This run uses the IHP SG13G2 PDK with a modified .lib file. The gates' delay, capacitance and power values were changed, so the results differ from those of the original IHP SG13G2. The other PDK files (.lef, .gds, wire RC) are unchanged.

==> src/rtl/acc_req_buffer.sv <==
// Elastic request buffer between an accelerator request source and Ara, with an outstanding cap
// and a drain/flush handshake. Optional stall statistics enabled by ACC_REQ_BUFFER_STATS_EN.
module acc_req_buffer #(
   parameter int unsigned DEPTH           = 4,
   parameter int unsigned MAX_OUTSTANDING = 8,
   parameter type         accelerator_req_t  = logic [31:0],
   parameter type         accelerator_resp_t = logic [31:0]
) (
   input  logic                                     clk_i,
   input  logic                                     rst_ni,
   input  accelerator_req_t                         acc_req_i,
   input  logic                                     acc_req_valid_i,
   output logic                                     acc_req_ready_o,
   output accelerator_req_t                         acc_req_o,
   output logic                                     acc_req_valid_o,
   input  logic                                     acc_req_ready_i,
   input  accelerator_resp_t                        acc_resp_i,
   input  logic                                     acc_resp_valid_i,
   output logic                                     acc_resp_ready_o,
   output accelerator_resp_t                        acc_resp_o,
   output logic                                     acc_resp_valid_o,
   input  logic                                     flush_i,
   output logic                                     flush_done_o,
   output logic [$clog2(MAX_OUTSTANDING+1)-1:0]     outstanding_o,
   output logic                                     idle_o,
   output logic                                     error_o,
   output logic [31:0]                              stall_cycles_o
);

   localparam int unsigned PtrW = $clog2(DEPTH);
   localparam int unsigned CntW = $clog2(DEPTH + 1);
   localparam int unsigned OutW = $clog2(MAX_OUTSTANDING + 1);
   localparam logic [CntW-1:0] DepthC = CntW'(DEPTH);
   localparam logic [PtrW-1:0] LastPtr = PtrW'(DEPTH - 1);
   localparam logic [OutW-1:0] MaxC = OutW'(MAX_OUTSTANDING);

   typedef enum logic [1:0] {StRun, StDrain, StDone} state_e;

   accelerator_req_t  mem_q [DEPTH];
   logic [PtrW-1:0]   wptr_q, wptr_d, rptr_q, rptr_d;
   logic [CntW-1:0]   cnt_q, cnt_d;
   logic [OutW-1:0]   out_q, out_d;
   state_e            state_q, state_d;
   logic              err_q, err_d;
   accelerator_resp_t resp_q;
   logic              resp_vld_q;
   logic              push, pop;

   assign acc_req_ready_o  = (cnt_q < DepthC) && (state_q == StRun);
   assign acc_req_valid_o  = (cnt_q != '0) && (out_q < MaxC);
   assign acc_req_o        = (cnt_q != '0) ? mem_q[rptr_q] : '0;
   assign push             = acc_req_valid_i && acc_req_ready_o;
   assign pop              = acc_req_valid_o && acc_req_ready_i;
   assign acc_resp_ready_o = 1'b1;
   assign acc_resp_o       = resp_q;
   assign acc_resp_valid_o = resp_vld_q;
   assign flush_done_o     = (state_q == StDone);
   assign outstanding_o    = out_q;
   assign idle_o           = (cnt_q == '0) && (out_q == '0);
   assign error_o          = err_q;

   always_comb begin
      wptr_d  = wptr_q;
      rptr_d  = rptr_q;
      cnt_d   = cnt_q;
      out_d   = out_q;
      err_d   = err_q;
      state_d = state_q;
      if (push) wptr_d = (wptr_q == LastPtr) ? '0 : wptr_q + 1'b1;
      if (pop)  rptr_d = (rptr_q == LastPtr) ? '0 : rptr_q + 1'b1;
      case ({push, pop})
         2'b10:   cnt_d = cnt_q + 1'b1;
         2'b01:   cnt_d = cnt_q - 1'b1;
         default: ;
      endcase
      // A response coinciding with a pop cancels out, even at zero outstanding.
      case ({pop, acc_resp_valid_i})
         2'b10:   out_d = out_q + 1'b1;
         2'b01: begin
            if (out_q == '0) err_d = 1'b1;
            else             out_d = out_q - 1'b1;
         end
         default: ;
      endcase
      // Drain completion looks at next-cycle counts so DONE follows the last response directly.
      case (state_q)
         StRun:   if (flush_i) state_d = StDrain;
         StDrain: if ((cnt_d == '0) && (out_d == '0)) state_d = StDone;
         StDone:  if (!flush_i) state_d = StRun;
         default: state_d = StRun;
      endcase
   end

   always_ff @(posedge clk_i or negedge rst_ni) begin
      if (!rst_ni) begin
         wptr_q     <= '0;
         rptr_q     <= '0;
         cnt_q      <= '0;
         out_q      <= '0;
         err_q      <= 1'b0;
         state_q    <= StRun;
         resp_q     <= '0;
         resp_vld_q <= 1'b0;
      end else begin
         wptr_q     <= wptr_d;
         rptr_q     <= rptr_d;
         cnt_q      <= cnt_d;
         out_q      <= out_d;
         err_q      <= err_d;
         state_q    <= state_d;
         resp_vld_q <= acc_resp_valid_i;
         if (acc_resp_valid_i) resp_q <= acc_resp_i;
      end
   end

   // Storage is deliberately left unreset; occupancy masks stale entries.
   always_ff @(posedge clk_i) begin
      if (push) mem_q[wptr_q] <= acc_req_i;
   end

`ifdef ACC_REQ_BUFFER_STATS_EN
   logic [31:0] stall_q;
   logic        stall_inc;

   assign stall_inc = (acc_req_valid_o && !acc_req_ready_i) ||
                      ((cnt_q != '0) && (out_q == MaxC));

   always_ff @(posedge clk_i or negedge rst_ni) begin
      if (!rst_ni)                          stall_q <= '0;
      else if (stall_inc && (stall_q != '1)) stall_q <= stall_q + 1'b1;
   end

   assign stall_cycles_o = stall_q;
`else
   assign stall_cycles_o = '0;
`endif

endmodule

==> config.mk <==
export PLATFORM = ihp-sg13g2
export DESIGN_NAME = acc_req_buffer
export DESIGN_NICKNAME = d
export VERILOG_FILES = /design/src/rtl/acc_req_buffer.sv
export SDC_FILE = /design/constraint.sdc
export NUM_CORES = 1
export LEC_CHECK = 0
export BUFFER_PORTS_ARGS = -buffer_cell sg13g2_buf_2
export CORE_MARGIN = 35
export CORE_UTILIZATION = 55
export DETAILED_ROUTE_END_ITERATION = 7
export GPL_TIMING_DRIVEN = 0
export HOLD_SLACK_MARGIN = 0.03
export LIB_FILES = /design/modified/sg13g2_stdcell_typ_1p20V_25C.lib
export PLACE_DENSITY = 0.8
export SLEW_MARGIN = 20
export SYNTH_ARGS = -nofsm -noshare
export SYNTH_HDL_FRONTEND = slang
export SYNTH_SLANG_ARGS = --single-unit
==> constraint.sdc <==
create_clock -name clk_i -period 1.3 [get_ports clk_i]
set_input_delay 0.13 -clock clk_i [delete_from_list [all_inputs] [get_ports clk_i]]
set_output_delay 0.13 -clock clk_i [all_outputs]
set_load 0.03 [all_outputs]
==> ihp-sg13g2_excerpts/config.mk <==
# Excerpt of ihp-sg13g2/config.mk
# The design's config.mk overrides what is set with ?=.
export DONT_USE_CELLS += \
sg13g2_lgcp_1 \
sg13g2_sighold \
sg13g2_slgcp_1 \
sg13g2_dfrbp_2
export MIN_ROUTING_LAYER    ?= Metal2
export MAX_ROUTING_LAYER    ?= Metal5
==> ihp-sg13g2_excerpts/tech.lef <==
# Excerpt of ihp-sg13g2/lef/sg13g2_tech.lef
LAYER Metal1
  TYPE ROUTING ;
  DIRECTION HORIZONTAL ;
  PITCH 0.42 ;
  WIDTH 0.16 ;
END Metal1
LAYER Metal2
  TYPE ROUTING ;
  DIRECTION VERTICAL ;
  PITCH 0.48 ;
  WIDTH 0.20 ;
END Metal2
LAYER Metal3
  TYPE ROUTING ;
  DIRECTION HORIZONTAL ;
  PITCH 0.42 ;
  WIDTH 0.20 ;
END Metal3
LAYER Metal4
  TYPE ROUTING ;
  DIRECTION VERTICAL ;
  PITCH 0.48 ;
  WIDTH 0.20 ;
END Metal4
LAYER Metal5
  TYPE ROUTING ;
  DIRECTION HORIZONTAL ;
  PITCH 0.42 ;
  WIDTH 0.20 ;
END Metal5
# Excerpt of ihp-sg13g2/lef/sg13g2_stdcell.lef
SITE CoreSite
  CLASS CORE ;
  SIZE 0.48 BY 3.78 ;
END CoreSite
==> ihp-sg13g2_excerpts/setRC.tcl <==
# Excerpt of ihp-sg13g2/setRC.tcl
# Resistance in kohm and capacitance in pF, per um of wire. Final timing uses extracted values instead.
set_layer_rc -layer Metal2 -resistance 2.53519E-03 -capacitance 1.69121E-04
set_layer_rc -layer Metal3 -resistance 1.54329E-03 -capacitance 1.82832E-04
set_layer_rc -layer Metal4 -resistance 6.31424E-04 -capacitance 1.66454E-04
set_layer_rc -layer Metal5 -resistance 6.84051E-04 -capacitance 8.57431E-05
set_wire_rc -signal -resistance 2.07259E-03 -capacitance 1.73072E-04
set_wire_rc -clock -resistance 2.48603E-03 -capacitance 1.44812E-04
==> ihp-sg13g2_excerpts/modified/cells.lib <==
/* Modified .lib (not the original IHP SG13G2 values) */
/* An excerpt, not the whole library; the values are the modified ones that the flow read. Cells:
   for some kinds of gate, the type with the most total area after synthesis of the first run. It
   also covers part of the worst setup path after synthesis of the first run. Delay tables are given
   for some arcs of that path, cut to the rows and columns near its slews and loads. Where several
   tables fit an arc's edges, the slowest sets its delay; tables that set no delay on this path are
   left out. Further tables are examples, with their first few index points only. Other cells,
   attributes and tables are omitted. */
/* /design/modified/sg13g2_stdcell_typ_1p20V_25C.lib (modified) */
library (sg13g2_stdcell_typ_1p20V_25C) {
  delay_model : table_lookup;
  capacitive_load_unit (1,pf);
  leakage_power_unit : "1pW";
  time_unit : "1ns";
  voltage_unit : "1V";
  nom_voltage : 1.2;
  power_lut_template (POWER_7x7ds1) {
    variable_1 : input_transition_time;
    variable_2 : total_output_net_capacitance;
  }
  lu_table_template (TIMING_DELAY_7x7ds1) {
    variable_1 : input_net_transition;
    variable_2 : total_output_net_capacitance;
  }
  power_lut_template (passive_POWER_7x1ds1) {
    variable_1 : input_transition_time;
  }
  cell (sg13g2_a21oi_1) {
    area : 9.072;
    cell_leakage_power : 99.595;
    pin (Y) {
      direction : "output";
      function : "!((A1*A2)+B1)";
      max_capacitance : 0.3;
      timing () {
        related_pin : "A1";
        timing_sense : negative_unate;
        timing_type : combinational;
        cell_rise (TIMING_DELAY_7x7ds1) {
          index_1 ("0.0186, 0.0966");
          index_2 ("0.001, 0.0234");
          values ( \
            "0.0347135, 0.13224", \
            "0.0537594, 0.15626" \
          );
        }
      }
    }
    pin (A1) {
      direction : "input";
      capacitance : 0.00268239;
    }
    pin (A2) {
      direction : "input";
      capacitance : 0.00271405;
    }
    pin (B1) {
      direction : "input";
      capacitance : 0.00256168;
    }
  }
  cell (sg13g2_and3_1) {
    area : 12.7008;
    cell_leakage_power : 131.996;
    pin (X) {
      direction : "output";
      function : "(A*B*C)";
      max_capacitance : 0.3;
      timing () {
        related_pin : "A";
        timing_sense : positive_unate;
        timing_type : combinational;
        cell_rise (TIMING_DELAY_7x7ds1) {
          index_1 ("0.0186, 0.0966, 0.174");
          index_2 ("0.001, 0.0234");
          values ( \
            "0.0988904, 0.182059", \
            "0.13387, 0.2176", \
            "0.159334, 0.244752" \
          );
        }
      }
    }
    pin (A) {
      direction : "input";
      capacitance : 0.00256108;
    }
    pin (B) {
      direction : "input";
      capacitance : 0.00253955;
    }
    pin (C) {
      direction : "input";
      capacitance : 0.0025477;
    }
  }
  cell (sg13g2_buf_1) {
    area : 7.2576;
    cell_leakage_power : 116.936;
    pin (X) {
      direction : "output";
      function : "A";
      max_capacitance : 0.3;
      internal_power () {
        related_pin : "A";
        rise_power (POWER_7x7ds1) {
          index_1 ("0.0186, 0.0966");
          index_2 ("0.001, 0.0234, 0.039");
          values ( \
            "0.00822876, 0.00881916, 0.008804", \
            "0.00783799, 0.00832192, 0.00843251" \
          );
        }
      }
    }
    pin (A) {
      direction : "input";
      capacitance : 0.00192388;
    }
  }
  cell (sg13g2_buf_4) {
    area : 14.5152;
    pin (X) {
      direction : "output";
      function : "A";
      max_capacitance : 1.2;
      timing () {
        related_pin : "A";
        timing_sense : positive_unate;
        timing_type : combinational;
        cell_fall (TIMING_DELAY_7x7ds1) {
          index_1 ("0.0186, 0.0966, 0.174");
          index_2 ("0.001, 0.0936");
          values ( \
            "0.0505801, 0.102583", \
            "0.0808745, 0.133695", \
            "0.100865, 0.155375" \
          );
        }
      }
    }
    pin (A) {
      direction : "input";
      capacitance : 0.00314683;
    }
  }
  cell (sg13g2_dfrbpq_1) {
    area : 48.9888;
    cell_leakage_power : 597.304;
    pin (Q) {
      direction : "output";
      function : "IQ";
      max_capacitance : 0.3;
      timing () {
        related_pin : "CLK";
        timing_sense : non_unate;
        timing_type : rising_edge;
        cell_fall (TIMING_DELAY_7x7ds1) {
          index_1 ("0.0186, 0.0966, 0.174");
          index_2 ("0.001, 0.0234");
          values ( \
            "0.175885, 0.238395", \
            "0.218759, 0.281412", \
            "0.247582, 0.310202" \
          );
        }
      }
    }
    pin (CLK) {
      direction : "input";
      capacitance : 0.00249271;
      internal_power () {
        rise_power (passive_POWER_7x1ds1) {
          index_1 ("0.0186, 0.0966, 0.174");
          values ( \
            "0.0181168, 0.0174832, 0.0175265" \
          );
        }
      }
    }
    pin (D) {
      direction : "input";
      capacitance : 0.00127766;
    }
    pin (RESET_B) {
      direction : "input";
      capacitance : 0.00457799;
    }
    ff (IQ,IQN) {
      clear : "RESET_B'";
      clocked_on : "CLK";
      next_state : "D";
    }
  }
  cell (sg13g2_inv_1) {
    area : 5.4432;
    cell_leakage_power : 33.3917;
    pin (Y) {
      direction : "output";
      function : "!(A)";
      max_capacitance : 0.3;
    }
    pin (A) {
      direction : "input";
      capacitance : 0.00226529;
    }
  }
  cell (sg13g2_inv_8) {
    area : 18.144;
    pin (Y) {
      direction : "output";
      function : "!(A)";
      max_capacitance : 2.4;
      timing () {
        related_pin : "A";
        timing_sense : negative_unate;
        timing_type : combinational;
        cell_rise (TIMING_DELAY_7x7ds1) {
          index_1 ("0.0186, 0.0966, 0.174");
          index_2 ("0.001, 0.1872, 0.312");
          values ( \
            "0.0184548, 0.0956295, 0.14473", \
            "0.033956, 0.143527, 0.194614", \
            "0.0413617, 0.181549, 0.23857" \
          );
        }
      }
    }
    pin (A) {
      direction : "input";
      capacitance : 0.0177361;
    }
  }
  cell (sg13g2_mux2_1) {
    area : 18.144;
    cell_leakage_power : 253.729;
    pin (X) {
      direction : "output";
      function : "(!S*A0)+(S*A1)";
      max_capacitance : 0.3;
      timing () {
        related_pin : "S";
        timing_sense : negative_unate;
        timing_type : combinational;
        when : "(A0 * !A1)";
        cell_fall (TIMING_DELAY_7x7ds1) {
          index_1 ("0.0186, 0.0966");
          index_2 ("0.001, 0.0234");
          values ( \
            "0.102569, 0.151466", \
            "0.127274, 0.176118" \
          );
        }
      }
      internal_power () {
        related_pin : "S";
        rise_power (POWER_7x7ds1) {
          index_1 ("0.0186, 0.0966, 0.174");
          index_2 ("0.001, 0.0234");
          values ( \
            "0.0137967, 0.0143752", \
            "0.0136579, 0.014207", \
            "0.0136104, 0.014052" \
          );
        }
      }
    }
    pin (A0) {
      direction : "input";
      capacitance : 0.00194638;
    }
    pin (A1) {
      direction : "input";
      capacitance : 0.00201923;
    }
    pin (S) {
      direction : "input";
      capacitance : 0.00353522;
    }
  }
  cell (sg13g2_nand2_1) {
    area : 7.2576;
    cell_leakage_power : 72.3086;
    pin (Y) {
      direction : "output";
      function : "!(A*B)";
      max_capacitance : 0.3;
    }
    pin (A) {
      direction : "input";
      capacitance : 0.00251076;
    }
    pin (B) {
      direction : "input";
      capacitance : 0.00259096;
    }
  }
  cell (sg13g2_nand2_2) {
    area : 10.8864;
    pin (Y) {
      direction : "output";
      function : "!(A*B)";
      max_capacitance : 0.6;
      timing () {
        related_pin : "B";
        timing_sense : negative_unate;
        timing_type : combinational;
        cell_fall (TIMING_DELAY_7x7ds1) {
          index_1 ("0.0186, 0.0966, 0.174");
          index_2 ("0.001, 0.0468");
          values ( \
            "0.0308566, 0.12253", \
            "0.0527671, 0.156541", \
            "0.0650682, 0.185567" \
          );
        }
      }
    }
    pin (A) {
      direction : "input";
      capacitance : 0.00486471;
    }
    pin (B) {
      direction : "input";
      capacitance : 0.00497042;
    }
  }
  cell (sg13g2_nor2b_1) {
    area : 9.072;
    cell_leakage_power : 147.192;
    pin (Y) {
      direction : "output";
      function : "!(A+!B_N)";
      max_capacitance : 0.3;
    }
    pin (A) {
      direction : "input";
      capacitance : 0.00207567;
    }
    pin (B_N) {
      direction : "input";
      capacitance : 0.00160881;
    }
  }
  cell (sg13g2_nor3_2) {
    area : 16.3296;
    pin (Y) {
      direction : "output";
      function : "!(A+B+C)";
      max_capacitance : 0.6;
      timing () {
        related_pin : "C";
        timing_sense : negative_unate;
        timing_type : combinational;
        cell_rise (TIMING_DELAY_7x7ds1) {
          index_1 ("0.0186, 0.0966");
          index_2 ("0.001, 0.0468");
          values ( \
            "0.0407422, 0.223103", \
            "0.0611841, 0.248898" \
          );
        }
      }
    }
    pin (A) {
      direction : "input";
      capacitance : 0.00408938;
    }
    pin (B) {
      direction : "input";
      capacitance : 0.00408378;
    }
    pin (C) {
      direction : "input";
      capacitance : 0.00395601;
    }
  }
  cell (sg13g2_o21ai_1) {
    area : 9.072;
    cell_leakage_power : 70.9184;
    pin (Y) {
      direction : "output";
      function : "!((A1+A2)*B1)";
      max_capacitance : 0.3;
      timing () {
        related_pin : "A1";
        timing_sense : negative_unate;
        timing_type : combinational;
        cell_rise (TIMING_DELAY_7x7ds1) {
          index_1 ("0.0186, 0.0966");
          index_2 ("0.001, 0.0234, 0.039");
          values ( \
            "0.0568153, 0.190083, 0.281336", \
            "0.0810461, 0.217627, 0.309121" \
          );
        }
      }
    }
    pin (A1) {
      direction : "input";
      capacitance : 0.00276467;
    }
    pin (A2) {
      direction : "input";
      capacitance : 0.00273929;
    }
    pin (B1) {
      direction : "input";
      capacitance : 0.0026319;
    }
  }
  cell (sg13g2_or2_1) {
    area : 9.072;
    cell_leakage_power : 121.789;
    pin (X) {
      direction : "output";
      function : "(A+B)";
      max_capacitance : 0.3;
    }
    pin (A) {
      direction : "input";
      capacitance : 0.00232062;
    }
    pin (B) {
      direction : "input";
      capacitance : 0.00215929;
    }
  }
  cell (sg13g2_or3_1) {
    area : 12.7008;
    pin (X) {
      direction : "output";
      function : "(A+B+C)";
      max_capacitance : 0.3;
      timing () {
        related_pin : "A";
        timing_sense : positive_unate;
        timing_type : combinational;
        cell_fall (TIMING_DELAY_7x7ds1) {
          index_1 ("0.0186, 0.0966");
          index_2 ("0.001, 0.0234");
          values ( \
            "0.138284, 0.216225", \
            "0.166372, 0.244475" \
          );
        }
      }
    }
    pin (A) {
      direction : "input";
      capacitance : 0.00243858;
    }
    pin (B) {
      direction : "input";
      capacitance : 0.00237597;
    }
    pin (C) {
      direction : "input";
      capacitance : 0.0022589;
    }
  }
  cell (sg13g2_tiehi) {
    area : 7.2576;
    cell_leakage_power : 52.2595;
    pin (L_HI) {
      direction : "output";
      function : "1";
    }
  }
  cell (sg13g2_xnor2_1) {
    area : 14.5152;
    cell_leakage_power : 171.395;
    pin (Y) {
      direction : "output";
      function : "!(A^B)";
      max_capacitance : 0.3;
      timing () {
        related_pin : "A";
        timing_sense : non_unate;
        timing_type : combinational;
        cell_rise (TIMING_DELAY_7x7ds1) {
          index_1 ("0.0186, 0.0966");
          index_2 ("0.001, 0.0234");
          values ( \
            "0.0451488, 0.154724", \
            "0.0680084, 0.181424" \
          );
        }
      }
    }
    pin (A) {
      direction : "input";
      capacitance : 0.00500339;
    }
    pin (B) {
      direction : "input";
      capacitance : 0.0045286;
    }
  }
}
The following results are with the modified .lib, not the original.
---- Cells and area after synthesis of the first run, for the excerpt's cell types ----
instances and area
  cell type                      count  area of all instances (um^2)
  dfrbpq_1                       175    8573.0
  mux2_1                         160    2903.0
  buf_1                          54     391.9
  nor2b_1                        37     335.7
  o21ai_1                        14     127.0
  buf_4                          7      101.6
  xnor2_1                        5      72.6
  nand2_1                        8      58.1
  a21oi_1                        6      54.4
  inv_1                          7      38.1
  and3_1                         2      25.4
  inv_8                          1      18.1
  or2_1                          2      18.1
  nor3_2                         1      16.3
  or3_1                          1      12.7
  nand2_2                        1      10.9
  tiehi                          1      7.3
  types not in the excerpt (17)  98     1926.8
  all cells                      580    14691.1

---- Worst setup path after synthesis of the first run, arc by arc ----
OpenSTA, ideal clock, no wires.
start of the path
  path kind ............................... reg-to-reg
  clock arrival at the launching flip-flop .. 0.0000 ns
arc by arc
  cell type  pins    transitions  input transition (ns)  fanout  output load (pF)  cell delay (ns)
  dfrbpq_1   CLK->Q  rise->fall   0.0000                 1       0.0142            0.2026
  buf_16     A->X    fall->fall   0.0598                 8       0.0184            0.0695
  or3_1      A->X    fall->fall   0.0169                 1       0.0030            0.1447
  buf_4      A->X    fall->fall   0.0358                 4       0.0260            0.0713
  inv_8      A->Y    fall->rise   0.0284                 3       0.0379            0.0365
  nand2_2    B->Y    rise->fall   0.0322                 8       0.0209            0.0754
  nor3_2     C->Y    fall->rise   0.0674                 1       0.0023            0.0586
  buf_2      A->X    rise->rise   0.0520                 5       0.0293            0.0938
  buf_8      A->X    rise->rise   0.0574                 10      0.0357            0.0716
  mux2_1     S->X    rise->fall   0.0265                 1       0.0013            0.1057
end of the path
  arrival ................................. 0.9298 ns
  data required time ...................... 1.1648 ns
  slack ................................... 0.2350 ns

The following results are with the modified .lib, not the original.
==> impl_metrics.py, run 1 <==
metrics = {
    "detailed_routing": {
        "wl_per_cell_um": 33.4,
        "wl_um": 35200,
        "drc": 0,
        "drt.antenna.violating_nets": 0,
        "post_drt_via_cell_ratio": 5.54,
        "drt_iter0_markers": 271,
        "first_pass_iters": 4,
        "num_vias": 5836,
    },
    "pwr": {
        "power_density_mw_per_mm2": 1310,
        "finalPower_uw": 26700,
        "ir_worst_vdd_uv": 13300,
        "leakagePower_uw": 0.535,
    },
    "worst_setup_path": {
        "slowest_stage": "dfrbpq_1",
        "cp-end-kind": "primary output",
        "path_max_fanout": 8,
        "cp.required_ns": 1.17,
        "path_delay_family": "buffers and inverters",
        "cpPeakStageDelay_ns": 0.19,
        "arrival_ns": 1.11,
        "worstSetupPathType": "register to primary output",
        "reg2reg_setup_slack_ns": 0.06,
        "path_cells": "buf_2 > nor3_2 > buf_2 > buf_4 > buf_1 > buf_8 > nor2b_1 > buf_4",
        "path_buf_inv": 6,
        "start_kind": "register",
    },
    "die": {
        "nWellTaps": 0,
        "start_util_pct": 56.7,
        "ios": 177,
        "coreArea_mm2": 0.0259,
        "die_h_um": 233,
        "dieWidth_um": 233,
        "die_area_mm2": 0.0545,
        "rows": 42,
    },
    "clock_tree": {
        "cts_buffer_depth": 3,
        "htreeDepth": 5,
        "cts_sinks": 175,
        "clk_pin_slew_ns": 0.02,
        "worstSkewPairLatency_ns": 0.28,
        "cts_tree": "done",
        "tritoncts.num_buffers": 49,
        "clock-root-buffer": "buf_8",
    },
    "sta": {
        "relSlewSlack_pct": 92.2,
        "max_freq_ghz": 0.807,
        "tns_ns": 0,
        "slew_viol_final": 0,
        "whs_ns": 0.124,
        "setup_viol": 0,
        "final.min_clock_period_ns": 1.24,
        "finalHoldViolCount": 0,
        "finalCritPeriodShare_pct": 95.3,
        "drv_fanout": 1,
        "skew_ns": 0.00652,
        "worstMarginPinSlew_ns": 0.196,
    },
    "finish": {
        "diodes": 0,
        "final_cells": 1053,
        "nFillCells": 931,
        "nNetsFinal": 1110,
        "drive_above_1_share_pct": 23.9,
        "layout-area-overhead-vs-synth_pct": 38.4,
    },
    "run_status": {
        "status": "finished, violations left",
        "violations": "max-fanout violations",
    },
    "global_route": {
        "grt_antenna_before_repair": 0,
        "grt_pass1_wl_um": 51200,
        "grt_max_degree": 17,
        "grt-ovfl-total": 0,
        "grt_use_total_pct": 8.35,
        "grt_pass1_vias": 6510,
    },
    "flow_run": {
        "maxCapViolations": 0,
    },
    "synth": {
        "ys_seq_area_share_pct": 58.4,
        "netlist_instances": 580,
        "netlist_area_mm2": 0.0147,
        "ys_seq_elements": 175,
        "avgSynthCellArea_um2": 25.3,
        "synth_cell_type_count": 34,
        "yosysWarnings": 1,
    },
    "placement": {
        "place.gp.congestion": 0.605,
        "dpl.cell_count": 920,
        "placement.io_buffers": 143,
        "hpwl_um": 25600,
    },
    "min_path": {
        "hp-class": "input pin to register",
    },
}
-- through the flow --
stage	util, %	setup WS [ns]	instance area (um^2)
floorplan	-	0.235	15800
global placement	66.2	0.136	17100
detailed placement	67.2	-0.0724	17400
CTS	77.9	0.000630	20200
global route	78.5	-0.0433	20300
finish	78.5	0.0606	20300
-- synthesized netlist by cell type --
cell,n,share of area (%)
a21oi_1,6,0.37
inv_8,1,0.12
nor3_1,8,0.49
nor2_1,12,0.59
xnor2_1,5,0.49
nand2b_1,5,0.31
or3_1,1,0.086
and2_1,2,0.12
a21o_1,4,0.35
tiehi,1,0.049
or2_1,2,0.12
nand3b_1,2,0.17
nand2_2,1,0.074
buf_8,3,0.48
buf_16,1,0.31
nand2_1,8,0.40
nand3_1,5,0.31
dfrbpq_1,175,58
mux2_1,160,20
a22oi_1,2,0.15
a221oi_1,3,0.30
buf_4,7,0.69
inv_1,7,0.26
nand4_1,2,0.15
nor2b_1,37,2.3
o21ai_1,14,0.86
buf_1,54,2.7
nor3_2,1,0.11
nor2_2,1,0.074
buf_2,12,0.74
nor4_1,3,0.22
mux4_1,32,8.3
tielo,1,0.049
and3_1,2,0.17
-- cell type report --
cell class	instances	area, um^2	share of cell area, %
Multi-Input combinational cell	318	5350	26.3
Sequential cell	175	8570	42.2
Clock buffer	49	1500	7.40
Inverter	8	56.2	0.277
Timing Repair Buffer	250	2850	14.0
Tie cell	161	1170	5.75
Buffer	77	751	3.69
Clock inverter	15	81.6	0.402
-- repair_timing --
item / CTS / global route
hold endpoints to repair: 152 / 0
setup endpoints to repair: 53 / 127
setup buffers: 0 / 3
pin swaps: 0 / 3
hold buffers: 66 / 0
gates resized for setup: 28 / 30
-- worst paths after layout --
| kind | start | end | cells past startpoint |
|---|---|---|---|
| min in group asynchronous | rst_ni | acc_resp_o[13] | 3 |
| max reg2reg | cnt_q[0] | state_q[1] | 9 |
| min | acc_req_valid_i | wptr_q[0] | 4 |
| max in group asynchronous | rst_ni | outstanding_o[2] | 4 |
| min reg2reg | error_o | error_o | 1 |
| max | cnt_q[0] | acc_req_o[25] | 8 |
-- kinds of logic after synthesis --
| family | count (synthesis) | share of synthesized area [%] |
|---|---|---|
| xor+xnor | 5 | 0.494 |
| simple gates | 92 | 5.69 |
| buf+inv | 85 | 5.27 |
| compound gates | 29 | 2.02 |
| flops | 175 | 58.4 |
| other cells | 2 | 0.0988 |
| mux | 192 | 28.1 |
-- placed cells by master, fill, tap and decap left out, drive strengths merged --
cell	n
a21o	4
a21oi	6
a221oi	3
a22oi	2
and2	2
and3	2
buf	310
dfrbpq	175
dlygate4sd3	66
inv	23
mux2	160
mux4	32
nand2	9
nand2b	5
nand3	5
nand3b	2
nand4	2
nor2	13
nor2b	37
nor3	9
nor4	3
o21ai	14
or2	2
or3	1
tiehi	129
tielo	32
xnor2	5
-- per-layer routing --
metal / routed length (um) / GRT usage [%] / share of wire, % / vias up
Metal5: 0 / 0 / 0 / -
Metal4: 538 / 0.180 / 1.5 / 0
Metal3: 14300 / 12.4 / 41 / 97
Metal2: 20400 / 21.7 / 58 / 2761
Metal1: - / - / - / 2978
-- worst register-to-register path, stage delays in order (launching register included) --
cell	delay (ns)
dfrbpq_1	0.19
buf_2	0.08
nor3_2	0.08
buf_2	0.08
buf_4	0.09
nand2b_1	0.10
nand4_1	0.15
a221oi_1	0.19
nand3_1	0.10
nand2_1	0.05
-- registers in the layout, indices dropped and copies added, names as in the netlist --
signal	flops
mem_q	128
acc_resp_o	32
outstanding_o	4
cnt_q	3
rptr_q	2
state_q	2
wptr_q	2
acc_resp_valid_o	1
error_o	1
-- report_power, final --
group / switching [uW] / internal (uW)
Clock: 1660 / 5290
Sequential: 303 / 14000
Combinational: 1920 / 3550
Total: 3880 / 22800
No activity file was read; power rests on OpenSTA's default activity.
==> inputs of run 2 (changes only) <==
Settings changed: ABC_AREA set to 1.
The following results are with the modified .lib, not the original.
==> impl_metrics.py, run 2 <==
metrics = {
    "sta": {
        "finalHoldViolCount": 0,
        "relSlewSlack_pct": 91.8,
        "drv_fanout": 1,
        "setup_viol": 0,
        "finalCritPeriodShare_pct": 96.7,
        "max_freq_ghz": 0.796,
        "whs_ns": 0.0975,
        "skew_ns": 0.00584,
        "slew_viol_final": 0,
        "worstMarginPinSlew_ns": 0.204,
        "rsz0062_at_grt": "yes",
        "tns_ns": 0,
        "final.min_clock_period_ns": 1.26,
    },
    "detailed_routing": {
        "drt_iter0_markers": 460,
        "drt.antenna.violating_nets": 0,
        "post_drt_via_cell_ratio": 5.51,
        "wl_per_cell_um": 29.3,
        "wl_um": 41200,
        "first_pass_iters": 4,
        "num_vias": 7751,
        "drc": 0,
    },
    "die": {
        "die_area_mm2": 0.0551,
        "dieWidth_um": 235,
        "nWellTaps": 0,
        "start_util_pct": 57.1,
        "die_h_um": 235,
        "coreArea_mm2": 0.0261,
        "ios": 177,
        "rows": 42,
    },
    "finish": {
        "nNetsFinal": 1464,
        "final_cells": 1407,
        "layout-area-overhead-vs-synth_pct": 40.3,
        "nFillCells": 1005,
        "fin_util_pct": 80.1,
        "drive_above_1_share_pct": 21.2,
        "largest_register_ffs": 128,
        "diodes": 0,
        "final_cell_mix": "191 x a21oi_1, 182 x buf_2, 171 x dfrbpq_1, 136 x nor2_1, 130 x inv_1",
        "top_register": "mem_q",
        "final_common_cell": "a21oi_1",
        "final_cell_area_mm2": 0.0209,
    },
    "min_path": {
        "hp-class": "input pin to register",
        "hold_depth": 3,
        "hold_start": "acc_req_ready_i",
        "hold_path_end": "rptr_q[0]",
    },
    "worst_setup_path": {
        "path_max_fanout": 8,
        "r2r-end": "mem_q[0][12]",
        "worstSetupPathType": "register to register",
        "reg2reg_setup_slack_ns": 0.04,
        "reg2reg_from": "state_q[1]",
        "cp-end-kind": "register",
        "start_kind": "register",
        "arrival_ns": 1.38,
        "r2r_cells": 10,
        "cp.required_ns": 1.43,
    },
    "placement": {
        "place.gp.congestion": 0.585,
        "placement.io_buffers": 143,
        "placed_area_mm2": 0.0178,
        "hpwl_um": 28900,
        "dpl.cell_count": 1278,
    },
    "run_status": {
        "violations": "max-fanout violations",
        "status": "finished, violations left",
    },
    "clock_tree": {
        "tritoncts.num_buffers": 49,
        "cts_sinks": 175,
        "htreeDepth": 5,
        "cts_post_setup_buffers_inserted": 0,
        "cts_buffer_depth": 3,
        "cts_tree": "done",
        "clk_pin_slew_ns": 0.02,
        "clock-root-buffer": "buf_8",
        "worstSkewPairLatency_ns": 0.27,
    },
    "global_route": {
        "grt_max_degree": 17,
        "grt_pass1_vias": 7782,
        "grt_antenna_before_repair": 0,
        "grt_pass1_wl_um": 59200,
        "grt-ovfl-total": 0,
        "grt_use_total_pct": 9.50,
    },
    "pwr": {
        "clockPowerShare_pct": 21.2,
        "internal-power_uw": 25900,
        "swShare_pct": 20.6,
        "switchingPower_uw": 6710,
        "seqPwrFrac_pct": 51.1,
        "power_density_mw_per_mm2": 1560,
        "combPwrFrac_pct": 27.7,
        "leakagePower_uw": 0.501,
        "ir_worst_vdd_uv": 23100,
    },
    "synth": {
        "synth_flop_cell": "dfrbpq_1",
        "ys_top_cells_by_area": "dfrbpq_1 57%, a21oi_1 12%, nor2_1 6.7%",
        "avgSynthCellArea_um2": 16.3,
        "synth.top_cell.area_share_pct": 57.4,
        "synthTopCellsByCount": "197 x a21oi_1, 175 x dfrbpq_1, 138 x nor2_1, 115 x inv_1, 74 x buf_1",
        "synth_top_cell_by_area": "dfrbpq_1",
        "yosysWarnings": 1,
        "netlist_instances": 913,
        "ys_seq_area_share_pct": 57.4,
        "netlist_area_mm2": 0.0149,
        "yosysMostFrequentCell": "a21oi_1",
        "ys_seq_elements": 175,
        "synth_cell_type_count": 23,
    },
    "flow_run": {
        "maxCapViolations": 0,
    },
}
-- run 2: cell count changes in the layout (fill, tap and decap cells not counted), moves of 32 or more --
cell / previous run / this run
a21oi_1: 6 / 191
mux2_1: 160 / 32
nor2_1: 11 / 136
inv_1: 22 / 130
o21ai_1: 14 / 66
mux4_1: 32 / 0
-- run 2: cell families (layout without fill, tap and decap cells) --
family                    Yosys count  count (layout)  synth area share (%)
AOI/OAI and AO/OA                 297             297                  18.9
xor gates and xnor gates            7               7                 0.681
buffers and inverters             208             543                  9.05
DFF                               175             175                  57.4
muxes                              32              32                  3.89
other                               2             161                0.0973
and+or+nand+nor                   192             192                  9.93
-- run 2: layout make-up --
| type | count | area (um^2) | share of cell area [%] |
|---|---|---|---|
| inverter | 116 | 644 | 3.08 |
| buffer | 91 | 726 | 3.47 |
| tie | 161 | 1170 | 5.58 |
| clock buffer | 49 | 1500 | 7.18 |
| clock inverter | 15 | 81.6 | 0.390 |
| sequential | 175 | 8580 | 41.0 |
| timing repair buffer | 272 | 3200 | 15.3 |
| multi-input combinational | 528 | 5030 | 24.0 |
-- run 2: worst max-delay path by stage --
stage | from | endpoint | slack (ns)
finish | state_q[1] | mem_q[0][12] | 0.04
global route | state_q[1] | mem_q[0][12] | -0.04
CTS | rptr_q[0] | acc_req_o[27] | -0.02
floorplan | outstanding_o[3] | state_q[0] | 0.17
global placement | cnt_q[0] | state_q[0] | 0.16
detailed placement | cnt_q[2] | mem_q[3][21] | 0.00004
-- run 2: stage by stage --
stage                     total power (uW)  worst slack [ns]
final                                32600            0.0435
after global routing                 33600           -0.0403
after CTS                            31900           -0.0216
after detailed placement             24300         0.0000374
after global placement               23800             0.164
after floorplan                      21400             0.166
-- run 2: worst max-delay path, cell delays in order, from the launching register on --
cell and delay, ns:
dfrbpq_1 0.21, nor2_2 0.10, nand3_1 0.13, buf_4 0.11
nor3_1 0.07, buf_2 0.09, buf_2 0.11, buf_2 0.10
buf_2 0.10, nor2_1 0.05, a21oi_1 0.05
-- run 2: power groups by stage --
stage | Combinational, uW | Sequential [uW] | Clock [uW]
2_1_floorplan | 4740 | 16600 | 0
3_3_place_gp | 7200 | 16600 | 0
3_5_place_dp | 7660 | 16600 | 0
4_1_cts | 8440 | 16600 | 6920
5_1_grt | 9720 | 16800 | 7170
6_report | 9040 | 16700 | 6910
-- run 2: repair_timing --
action                                  in CTS  in global routing
hold buffers                                66                  0
gates cloned                                 0                  0
pin swaps                                    0                  3
endpoints found under the hold margin      144                  0
gates resized for setup                     55                 65
endpoints found under the setup margin      37                142
-- run 2: routing by layer --
metal   up-vias  wire length (um)  GRT usage, %
Metal1     3887                 -             -
Metal2     3572             22400          24.7
Metal3      282             16900          14.1
Metal4       10              1920         0.211
Metal5        -                54             0
==> inputs of run 3 (changes only) <==
==> constraint.sdc (replaced) <==
create_clock -name clk_i -period 1.3 [get_ports clk_i]
set_input_delay 0.26 -clock clk_i [delete_from_list [all_inputs] [get_ports clk_i]]
set_output_delay 0.26 -clock clk_i [all_outputs]
set_load 0.03 [all_outputs]
The following results are with the modified .lib, not the original.
==> impl_metrics.py, run 3 (synthesis results as in run 2) <==
metrics = {
    "global_route": {
        "grt-ovfl-total": 0,
        "grt_pass1_wl_um": 57400,
        "grt_antenna_before_repair": 0,
        "grt_pass1_vias": 7477,
        "grt_use_total_pct": 9.22,
        "grt_max_degree": 17,
    },
    "placement": {
        "placement.io_buffers": 143,
        "placed_area_mm2": 0.0178,
        "hpwl_um": 28900,
        "place.gp.congestion": 0.585,
    },
    "die": {
        "ios": 177,
        "rows": 42,
        "dieWidth_um": 235,
        "coreArea_mm2": 0.0261,
        "die_h_um": 235,
        "nWellTaps": 0,
        "die_area_mm2": 0.0551,
        "start_util_pct": 57.1,
    },
    "finish": {
        "layout-area-overhead-vs-synth_pct": 40.7,
        "final_cell_mix": "170 x dfrbpq_1, 161 x buf_2, 148 x a21oi_1, 135 x nor2_1, 130 x inv_1",
        "final_cell_area_mm2": 0.0210,
        "largest_register_ffs": 128,
        "nNetsFinal": 1405,
        "final_common_cell": "dfrbpq_1",
        "drive_above_1_share_pct": 26.3,
        "top_register": "mem_q",
        "fin_util_pct": 80.3,
        "diodes": 0,
        "nFillCells": 953,
    },
    "clock_tree": {
        "ctsHoldBuffers": 0,
        "cts_sinks": 175,
        "worstSkewPairLatency_ns": 0.28,
        "htreeDepth": 5,
        "tritoncts.num_buffers": 49,
        "cts_buffer_depth": 3,
        "clock-root-buffer": "buf_8",
        "clk_pin_slew_ns": 0.02,
        "cts_tree": "done",
    },
    "worst_setup_path": {
        "slowest_stage": "dfrbpq_2",
        "cp-end-kind": "primary output",
        "path_cells": "buf_8 > buf_16 > buf_16 > buf_2 > a21oi_1 > o21ai_1 > a21oi_2 > buf_8",
        "path_max_fanout": 8,
        "start_kind": "register",
        "cp.required_ns": 1.04,
        "worstSetupPathType": "register to primary output",
        "arrival_ns": 1.06,
        "cpPeakStageDelay_ns": 0.23,
    },
    "sta": {
        "slew_viol_final": 0,
        "final.min_clock_period_ns": 1.32,
        "rsz0062_at_grt": "yes",
        "finalHoldViolCount": 0,
        "setup_viol": 2,
        "max_freq_ghz": 0.760,
        "worstMarginPinSlew_ns": 0.185,
        "finalCritPeriodShare_pct": 101,
        "relSlewSlack_pct": 92.6,
        "drv_fanout": 1,
        "skew_ns": 0.00779,
        "fin_ws_ns": -0.0164,
        "tns_ns": -0.0283,
    },
    "detailed_routing": {
        "wl_um": 41500,
        "wl_per_cell_um": 30.8,
        "drt.antenna.violating_nets": 0,
        "drt_iter0_markers": 419,
        "post_drt_via_cell_ratio": 5.71,
        "first_pass_iters": 4,
        "drc": 0,
        "num_vias": 7691,
    },
    "run_status": {
        "status": "finished, violations left",
        "violations": "max-fanout violations, negative setup slack",
    },
    "flow_run": {
        "maxCapViolations": 0,
    },
    "pwr": {
        "ir_worst_vdd_uv": 18300,
        "leakagePower_uw": 0.515,
        "power_density_mw_per_mm2": 1700,
    },
    "min_path": {
        "hp-class": "input pin to register",
    },
}
run 3: cell type report:
type                    instances  area (um^2)  share of cell area, %
multi-input cells             528         5270                   25.1
clock inverters                15         81.6                  0.389
plain buffers                  91          925                   4.41
flip-flops and latches        175         8580                   40.9
clock buffers                  49         1500                   7.17
inverters                     116          644                   3.07
repair buffers                213         2810                   13.4
tie cells                     161         1170                   5.57
run 3: repair_timing:
action | 4_1_cts | 5_1_grt
pin swaps | 20 | 35
setup buffers | 3 | 4
resized for setup | 165 | 91
setup endpoints to repair | 39 | 139
run 3: critical path, delay by kind of cell (launching register included):
kind	cells	cell delay, ns
buf+inv	5	0.33
flops	1	0.23
compound gates	3	0.22
run 3: path summary, 6_finish.rpt:
| kind | from | to | slack, ns | depth (start not counted) |
|---|---|---|---|---|
| hold reg to reg | error_o | error_o | 0.30 | 2 |
| max in group asynchronous | rst_ni | cnt_q[0] | 0.54 | 4 |
| min in group asynchronous | rst_ni | acc_resp_o[4] | 0.32 | 2 |
| setup reg to reg | state_q[0] | mem_q[3][3] | 0.05 | 10 |
| setup / recovery | rptr_q[0] | acc_req_o[3] | -0.02 | 8 |
| hold / removal | acc_resp_valid_i | acc_resp_valid_o | 0.08 | 1 |
run 3: power by group:
| part | switching (uW) | internal [uW] |
|---|---|---|
| Clock | 1640 | 5290 |
| Combinational | 5070 | 6960 |
| Sequential | 572 | 16100 |
run 3: layer usage:
layer | wire length [um] | up-vias | track usage [%]
Metal4 | 2580 | 2 | 0.250
Metal1 | - | 3774 | -
Metal3 | 17100 | 348 | 14.0
Metal5 | 3 | - | 0
Metal2 | 21800 | 3567 | 23.6
run 3: through the flow:
step | std cells | setup slack [ns] | power [uW] | hold WS (ns)
2_1_floorplan | 1072 | 0.166 | 21400 | 0.281
5_1_grt | 1348 | -0.0657 | 36700 | 0.0450
6_report | 1348 | -0.0164 | 35700 | 0.0792
3_3_place_gp | 1215 | 0.121 | 23800 | 0.292
3_5_place_dp | 1278 | -0.0216 | 24300 | 0.296
4_1_cts | 1344 | -0.00826 | 34000 | 0.0691
